File: config.mk
export PLATFORM = asap7
export DESIGN_NAME = uop_issue_ctrl
export DESIGN_NICKNAME = d
export VERILOG_FILES = /design/src/rtl/uop_pkg.sv /design/src/rtl/uop_req_fifo.sv /design/src/rtl/uop_issue_ctrl.sv
export SDC_FILE = /design/constraint.sdc
export NUM_CORES = 1
export LEC_CHECK = 0
export BUFFER_PORTS_ARGS = -buffer_cell BUFx2_ASAP7_75t_R
export CORE_UTILIZATION = 50
export CORNER = TC
export CTS_BUF_LIST = BUFx4_ASAP7_75t_R
export DETAILED_ROUTE_END_ITERATION = 10
export MAX_ROUTING_LAYER = M5
export PLACE_DENSITY = 0.71
export SLEW_MARGIN = 20
export SYNTH_ARGS = -nofsm -noshare
export SYNTH_HDL_FRONTEND = slang
export SYNTH_SLANG_ARGS = --single-unit
File: constraint.sdc
# times in ps, capacitances in fF
create_clock -name clk -period 470 [get_ports clk]
set_input_delay 23.5 -clock clk [delete_from_list [all_inputs] [get_ports clk]]
set_output_delay 23.5 -clock clk [all_outputs]
set_load 0.5 [all_outputs]
File: src/rtl/uop_pkg.sv
// Shared micro-op definitions: op codes, issue FSM states and per-op latency lookup.
package uop_pkg;

  typedef enum logic [3:0] {
    OP_NOP  = 4'd0,
    OP_ADD  = 4'd1,
    OP_SUB  = 4'd2,
    OP_AND  = 4'd3,
    OP_OR   = 4'd4,
    OP_XOR  = 4'd5,
    OP_SHL  = 4'd6,
    OP_SHR  = 4'd7,
    OP_MUL  = 4'd8,
    OP_IMUL = 4'd9,
    OP_DIV  = 4'd10,
    OP_IDIV = 4'd11
  } op_t;

  typedef enum logic [1:0] {
    ST_IDLE = 2'd0,
    ST_EXEC = 2'd1,
    ST_RESP = 2'd2
  } state_t;

  localparam int LAT_MUL = 3;
  localparam int LAT_DIV = 8;
  localparam int LAT_W   = 4;

  // Codes 12..15 are unassigned and fall through to single-cycle latency.
  function automatic logic [LAT_W-1:0] op_latency(op_t op);
    case (op)
      OP_MUL, OP_IMUL: return LAT_W'(LAT_MUL);
      OP_DIV, OP_IDIV: return LAT_W'(LAT_DIV);
      default:         return LAT_W'(1);
    endcase
  endfunction

  function automatic logic is_div(op_t op);
    return (op == OP_DIV) || (op == OP_IDIV);
  endfunction

endpackage

File: src/rtl/uop_req_fifo.sv
// In-order request FIFO; a push into a full FIFO is dropped even when a pop happens that cycle.
module uop_req_fifo #(
  parameter int DW    = 8,
  parameter int DEPTH = 4
) (
  input  logic          clk,
  input  logic          rst_n,
  input  logic          push,
  input  logic [DW-1:0] wdata,
  input  logic          pop,
  output logic [DW-1:0] rdata,
  output logic          full,
  output logic          empty
);
  localparam int AW = $clog2(DEPTH);

  logic [DEPTH-1:0][DW-1:0] mem_q, mem_d;
  logic [AW-1:0]            wptr_q, wptr_d, rptr_q, rptr_d;
  logic [AW:0]              cnt_q, cnt_d;
  logic                     do_push, do_pop;

  assign full    = (cnt_q == (AW+1)'(DEPTH));
  assign empty   = (cnt_q == '0);
  assign rdata   = mem_q[rptr_q];
  assign do_push = push && !full;
  assign do_pop  = pop && !empty;

  always_comb begin
    mem_d  = mem_q;
    wptr_d = wptr_q;
    rptr_d = rptr_q;
    cnt_d  = cnt_q + {{AW{1'b0}}, do_push} - {{AW{1'b0}}, do_pop};
    if (do_push) begin
      mem_d[wptr_q] = wdata;
      wptr_d        = wptr_q + AW'(1);
    end
    if (do_pop) rptr_d = rptr_q + AW'(1);
  end

  always_ff @(posedge clk or negedge rst_n) begin
    if (!rst_n) begin
      mem_q  <= '0;
      wptr_q <= '0;
      rptr_q <= '0;
      cnt_q  <= '0;
    end else begin
      mem_q  <= mem_d;
      wptr_q <= wptr_d;
      rptr_q <= rptr_d;
      cnt_q  <= cnt_d;
    end
  end

endmodule

File: src/rtl/uop_issue_ctrl.sv
// Queues micro-ops, issues one at a time to an external execution unit, waits the op's
// fixed latency, then holds the captured result until the consumer takes it.
module uop_issue_ctrl
  import uop_pkg::*;
#(
  parameter int W     = 64,
  parameter int DEPTH = 4,
  parameter int TW    = 4
) (
  input  logic                 clk,
  input  logic                 rst_n,
  input  logic                 req_valid,
  output logic                 req_ready,
  input  op_t                  req_op,
  input  logic [W-1:0]         req_a,
  input  logic [W-1:0]         req_b,
  input  logic [$clog2(W)-1:0] req_shamt,
  input  logic [TW-1:0]        req_tag,
  output op_t                  ex_op,
  output logic [W-1:0]         ex_a,
  output logic [W-1:0]         ex_b,
  output logic [$clog2(W)-1:0] ex_shamt,
  input  logic [W-1:0]         ex_y,
  output logic                 rsp_valid,
  input  logic                 rsp_ready,
  output logic [W-1:0]         rsp_y,
  output logic [TW-1:0]        rsp_tag,
  output logic                 rsp_dz,
  output logic                 busy
);
  localparam int SW = $clog2(W);
  localparam int OW = $bits(op_t);
  localparam int DW = OW + 2*W + SW + TW;

  logic [DW-1:0] f_wdata, f_rdata;
  logic          f_full, f_empty, f_pop;

  logic [OW-1:0] h_op_bits;
  logic [W-1:0]  h_a, h_b;
  logic [SW-1:0] h_shamt;
  logic [TW-1:0] h_tag;

  state_t           state_q, state_d;
  logic [LAT_W-1:0] cnt_q, cnt_d;
  op_t              ex_op_q, ex_op_d;
  logic [W-1:0]     ex_a_q, ex_a_d, ex_b_q, ex_b_d;
  logic [SW-1:0]    ex_shamt_q, ex_shamt_d;
  logic [TW-1:0]    ex_tag_q, ex_tag_d;
  logic [W-1:0]     rsp_y_q, rsp_y_d;
  logic [TW-1:0]    rsp_tag_q, rsp_tag_d;
  logic             rsp_dz_q, rsp_dz_d;

  assign f_wdata = {req_op, req_a, req_b, req_shamt, req_tag};
  assign {h_op_bits, h_a, h_b, h_shamt, h_tag} = f_rdata;

  uop_req_fifo #(.DW(DW), .DEPTH(DEPTH)) u_fifo (
    .clk   (clk),
    .rst_n (rst_n),
    .push  (req_valid),
    .wdata (f_wdata),
    .pop   (f_pop),
    .rdata (f_rdata),
    .full  (f_full),
    .empty (f_empty)
  );

  always_comb begin
    state_d    = state_q;
    cnt_d      = cnt_q;
    ex_op_d    = ex_op_q;
    ex_a_d     = ex_a_q;
    ex_b_d     = ex_b_q;
    ex_shamt_d = ex_shamt_q;
    ex_tag_d   = ex_tag_q;
    rsp_y_d    = rsp_y_q;
    rsp_tag_d  = rsp_tag_q;
    rsp_dz_d   = rsp_dz_q;
    f_pop      = 1'b0;
    case (state_q)
      ST_IDLE: f_pop = !f_empty;
      ST_EXEC: begin
        if (cnt_q == LAT_W'(1)) begin
          rsp_y_d   = ex_y;
          rsp_tag_d = ex_tag_q;
          rsp_dz_d  = is_div(ex_op_q) && (ex_b_q == '0);
          state_d   = ST_RESP;
        end else begin
          cnt_d = cnt_q - LAT_W'(1);
        end
      end
      ST_RESP: begin
        if (rsp_ready) begin
          if (!f_empty) f_pop = 1'b1;
          else          state_d = ST_IDLE;
        end
      end
      default: state_d = ST_IDLE;
    endcase
    // A pop always starts a fresh op, whether from IDLE or straight out of RESP.
    if (f_pop) begin
      state_d    = ST_EXEC;
      ex_op_d    = op_t'(h_op_bits);
      ex_a_d     = h_a;
      ex_b_d     = h_b;
      ex_shamt_d = h_shamt;
      ex_tag_d   = h_tag;
      cnt_d      = op_latency(op_t'(h_op_bits));
    end
  end

  always_ff @(posedge clk or negedge rst_n) begin
    if (!rst_n) begin
      state_q    <= ST_IDLE;
      cnt_q      <= '0;
      ex_op_q    <= OP_NOP;
      ex_a_q     <= '0;
      ex_b_q     <= '0;
      ex_shamt_q <= '0;
      ex_tag_q   <= '0;
      rsp_y_q    <= '0;
      rsp_tag_q  <= '0;
      rsp_dz_q   <= 1'b0;
    end else begin
      state_q    <= state_d;
      cnt_q      <= cnt_d;
      ex_op_q    <= ex_op_d;
      ex_a_q     <= ex_a_d;
      ex_b_q     <= ex_b_d;
      ex_shamt_q <= ex_shamt_d;
      ex_tag_q   <= ex_tag_d;
      rsp_y_q    <= rsp_y_d;
      rsp_tag_q  <= rsp_tag_d;
      rsp_dz_q   <= rsp_dz_d;
    end
  end

  assign req_ready = !f_full;
  assign ex_op     = ex_op_q;
  assign ex_a      = ex_a_q;
  assign ex_b      = ex_b_q;
  assign ex_shamt  = ex_shamt_q;
  assign rsp_valid = (state_q == ST_RESP);
  assign rsp_y     = rsp_y_q;
  assign rsp_tag   = rsp_tag_q;
  assign rsp_dz    = rsp_dz_q;
  assign busy      = !f_empty || (state_q != ST_IDLE);

endmodule

; After elaboration in Yosys (flattened, before gate mapping)
; Cells that the tools add are included.
; W data, S select, Z words.
[classes]
order_cmp = 3
eq_ne = 15
muxes = 17
addsub = 5
reduce_logical = 18
[op_table]
columns = operator, count
row1 = $bwmux W568, 1
row2 = $bmux W142 S2, 1
row3 = $demux W142 S2, 1
row4 = $mux W142, 2
row5 = $logic_not A64 Y1, 1
row6 = $eq A4 B4 Y1 const B, 6
row7 = $mux W4, 3
row8 = $mux W2, 4
row9 = $pmux W4 S2, 1
row10 = $lt A2 B3 Y1 const B, 2
row11 = $ne A3 B1 Y1 const B, 2
row12 = $pmux W2 S3, 1
row13 = $add A2 B1 Y2 const B, 2
row14 = $eq A4 B1 Y1 const B, 1
row15 = $logic_and A1 B1 Y1, 4
row16 = $ne A2 B1 Y1 const B, 2
row17 = $reduce_and A2 Y1, 2
row18 = $reduce_and A4 Y1, 1
row19 = $reduce_bool A2 Y1, 2
row20 = $reduce_or A2 Y1, 2
row21 = $sub A4 B1 Y4 const B, 1
row22 = $add A3 B1 Y3, 1
row23 = $eq A3 B3 Y1 const B, 1
row24 = $logic_not A3 Y1, 1
row25 = other kinds (10), 13
[word_totals]
out_inout_bits = 210
word_cells = 75
register_bits = 792
input_bits = 210

; Logic depth before layout (Yosys ltp)
[depth]
depth_word = 6
depth_mapped = 9
ltp_nobuf = 8

; Hierarchy
; A second synthesis with hierarchy kept.
[hier_totals]
hier_cells = 3933
area_unflattened_um2 = 568.576
[by_module_without_submodules]
columns = mod, area_per_inst_um2, cells_per_inst, instances
row1 = uop_req_fifo, 428.696, 2987, 1
row2 = uop_issue_ctrl, 139.881, 946, 1

; Least setup slack after synthesis
; OpenSTA, ideal clock, no wires.
[synth_path]
path_type = flip-flop to flip-flop
start = register u_fifo.cnt_q[1]
end = register u_fifo.cnt_q[2]
path_slack_ps = 117.5
period_less_slack_ps = 352.5
arrival_time_ps = 333.5
t_required_ps = 451.0
n_path_buf = 1
setup_time_ps = 19.0
stages_incl_launch_ff = 10
path_cell_list = DFFASRHQNx1 AND3x1 NOR2x1 BUFx3 NAND2x1 OA21x2 NOR2x1 FAx1 XNOR2x2 XNOR2x2
[synth_via]
elab_chain_cells = 6
elab_cells_between_ends = 11
classes_between = 2 x add/sub / 1 x eq/ne / 3 x mux / 5 x reduce/logical
[synth_lines]
columns = element, line
row1 = from (decl), uop_req_fifo.sv:19  ; logic [AW:0] cnt_q, cnt_d;
row2 = from (signal assigned), uop_req_fifo.sv:50  ; cnt_q <= cnt_d;
row3 = branches (longest 5 deep; another with $add A3 B1 Y3), -
row4 = $sub A3 B1 Y3 *, uop_req_fifo.sv:32  ; cnt_d = cnt_q + {{AW{1'b0}}, do_push} - {{AW{1'b0}}, do_pop};
row5 = named net u_fifo.cnt_d[2], uop_req_fifo.sv:19
; Mark *: on every way through the listed nets, which the timed path passes.
; A chain may end at the register's enable or synchronous reset.

; Worst setup path after layout
[layout_path]
start = register u_fifo.cnt_q[1]
end = register ex_a_q[31], in the netlist ex_a[31]
[layout_via]
elab_chain_cells = 4
elab_cells_between_ends = 5
classes_between = 3 x mux / 2 x reduce/logical
[layout_lines]
columns = element, line
row1 = $logic_not A3 Y1 *, uop_req_fifo.sv:23  ; assign empty = (cnt_q == '0);
row2 = $mux W1, uop_issue_ctrl.sv:93  ; if (!f_empty) f_pop = 1'b1;
row3 = $mux W1, uop_issue_ctrl.sv:92  ; if (rsp_ready) begin
row4 = $pmux W1 S2 *, uop_issue_ctrl.sv:79  ; case (state_q)
row5 = to (signal assigned), uop_issue_ctrl.sv:116  ; ex_a_q <= '0;
row6 = to (signal assigned), uop_issue_ctrl.sv:127  ; ex_a_q <= ex_a_d;
row7 = to (decl), uop_issue_ctrl.sv:46  ; logic [W-1:0] ex_a_q, ex_a_d, ex_b_q, ex_b_d;
; Mark *: on every way between the ends. The rest lies on a longest branch, timed or not.

==> results.tsv <==
metric	value	unit
xor and xnor area share after synthesis	0.00235	
Yosys warnings	1	
H-Tree Depth	4	
Sinks on Clock Net	792	
Async SR Flop Fraction	1.00	
largest family of logic cells by synthesized area	compound AO/OA/AOI/OAI gates	
PwrDens	15300	nW/um^2
via/cell ratio	7.03	
post-route ant nets	0	
first-pass GRT wire length	21.7	mm
busiest metal layer after global routing	M2	
Setup CP Type	reg2reg	
CP Data Arrival Time	519	ps
max frequency	2450	MHz
#FFs+latches synth	792	
Pleak	478	nW
Clock Latency Late Sink	123	ps
Mean Syn Cell Area	0.150	um^2
Area after DPL	609	um^2
area delta synth->final	31.7	%
most frequent cells after synthesis	DFFASRHQNx1 (792), AO21x1 (613), INVx1 (389)	
Clock Skew	9.55	ps
core area	1090	um^2
Residual DRC	0	
Fillers	5176	
Adder-Cell Fraction of Synth Area	0.000369	
Setup crit start kind	flip-flop	
hold crit path type	in2reg	
final global-route overflow total	0	
hpwl dp	8.00	mm
All-Layer GR Usage	0.177	
Final GP Congestion	0.616	
row cnt	122	
Pre-antenna DRT Iters	6	
MaxCap Viol Count	0	
min cycle time layout	409	ps
Die Height	35.2	um
critical path fanouts, max	75	
Max VDD drop	5710	uV
final WL	14.9	mm
Initial Util	0.505	
WL/cell	2.29	um
antenna diode count	0	
Vias	45800	
Synth area leaders	DFFASRHQNx1 (54%), AO21x1 (9.7%), NOR2x1 (5.5%), NAND2x1 (5.0%), AND3x1 (3.8%)	
CP required	580	ps
Root Buffer Master	BUFx4	
largest net degree at the start of global routing	141	
Setup Viol. Count Final	0	
PortBufs	419	
fin nets	6344	
Finished Cell Area	728	um^2
vias in the first global route	40400	
most instantiated library cell after synthesis	DFFASRHQNx1	
Compound-Gate Fraction of Synth Area	0.190	
M2 usage	0.323	
Detailed Route Iter0 Violations	1337	
M4 Resource Use GR	0.0328	
RSZ-0062 raised after global routing	false	
Die Area	1240	um^2
post-synthesis cell count	3687	
Slew @ Worst Pin	278	ps
Synth top area share	0.543	
CTS buffer count	140	
cts repair resizes	0	
share of layout cells above drive strength 1	0.393	
Top FF cell, synth	DFFASRHQNx1	
Post-Syn Area	553	um^2
Final Cycle Share	0.869	
status	complete, no violations	
final count of pins violating max slew	0	
clk slew on worst S/H paths	18	ps
setup tns final	0	ps
final hold violations	0	
sequential area share after synthesis	0.543	
area leader, netlist	DFFASRHQNx1	
critical path capture point type	flip-flop	
CTS max path bufs	3	
DIE WIDTH	35.2	um
Distinct cells, synth	31	
post-synthesis simple-gate area fraction	0.184	
Slew headroom	0.131	
M3 Track Usage GR	0.279	
IO Count	420	
CTS tree	built	
==> path summary, 6_finish.rpt <==
| check | startpoint | end | slack, ps | depth (start not counted) |
|---|---|---|---|---|
| max | u_fifo.cnt_q[1]$_DFF_PN0_ | ex_a[31]$_DFFE_PN0P_ | 61 | 5 |
| max reg2reg | u_fifo.cnt_q[1]$_DFF_PN0_ | ex_a[31]$_DFFE_PN0P_ | 61 | 5 |
| max in group asynchronous | rst_n | u_fifo.mem_q[180]$_DFFE_PN0P_ | 222 | 11 |
| min reg2reg | ex_tag_q[2]$_DFFE_PN0P_ | ex_tag_q[2]$_DFFE_PN0P_ | 60 | 1 |
| min in group asynchronous | rst_n | u_fifo.mem_q[395]$_DFFE_PN0P_ | 26 | 8 |
| min | req_b[17] | u_fifo.mem_q[169]$_DFFE_PN0P_ | 14 | 7 |
==> metal layers <==
| metal | up-vias | wire length [um] | part of all wire |
|---|---|---|---|
| M7 | - | 0 | 0 |
| M6 | 0 | 0 | 0 |
| M5 | 0 | 505 | 0.034 |
| M4 | 478 | 2180 | 0.15 |
| M3 | 4177 | 7400 | 0.50 |
| M2 | 24800 | 4810 | 0.32 |
| M1 | 16300 | - | - |
==> logic make-up after synthesis <==
logic type	after synthesis
AO/OA/AOI/OAI	1060
adder cells (fa/ha/maj)	1
flip-flops	792
buffers and inverters	677
other	1
XOR/XNOR	8
AND/OR/NAND/NOR	1148
==> worst max-delay path, cell delays in order, from the launching register on <==
cell and delay (ps):
DFFASRHQNx1 82, AND3x1 42, NOR2x1 27, BUFx6f 34, AND2x2 91, AO21x1 35
==> where the power goes <==
part / switching [W] / internal, W / leakage (nW)
Combinational: 0.00272 / 0.00284 / 316
Sequential: 0.000628 / 0.00342 / 137
Clock: 0.000728 / 0.000757 / 25.0
Total: 0.00408 / 0.00702 / 478
==> cells in the final DEF, fill, tap and decap left out, types with 13 or more instances in the layout <==
cell         instances
OA211x2            113
AO21x1             613
OAI21x1             21
BUFx4              198
INVx1              388
AND4x1              48
INVx2               13
AND3x1             238
BUFx2             1724
DFFASRHQNx1        792
NOR2x1             347
TIEHIx1            792
OR3x1               72
AO221x1             70
BUFx3               31
BUFx6f              32
NAND2x1            314
AOI21x1             59
AND2x2             112
OA21x2             182
==> flip-flops by register name (all words and copies together) (netlist names) <==
register       count
u_fifo.cnt_q       3
cnt_q              4
rsp_dz             1
ex_a              64
u_fifo.rptr_q      2
rsp_y             64
ex_shamt           6
ex_b              64
rsp_tag            4
u_fifo.wptr_q      2
ex_tag_q           4
ex_op              4
state_q            2
u_fifo.mem_q     568
==> final cells by class <==
class	count	area [um^2]	share of cell area
inverters	390	17.2	0.0236
tie cells	792	34.6	0.0476
multi-input cells	2217	208	0.286
repair buffers	1800	137	0.188
flip-flops and latches	792	300	0.413
clock inverters	20	1.34	0.00184
well taps	306	8.92	0.0123
clock buffers	198	20.2	0.0278
==> timing repair <==
action / in CTS / in global routing
hold buffers: 1042 / 264
setup buffers: 0 / 0
hold endpoints to repair: 1440 / 126
==> per-stage QoR <==
step	util	hold WS [ps]	instances	setup slack [ps]	power (W)
2_1_floorplan	-	2.34	4478	118	0.00818
3_3_place_gp	0.557	38.1	4986	92.4	0.00891
3_5_place_dp	0.557	38.1	4986	94.4	0.00897
4_1_cts	0.646	-80.3	6246	83.4	0.0108
5_1_grt	0.665	0.110	6515	56.8	0.0115
6_report	0.665	14.4	6515	61.4	0.0111
No activity file was read; power rests on OpenSTA's default activity.
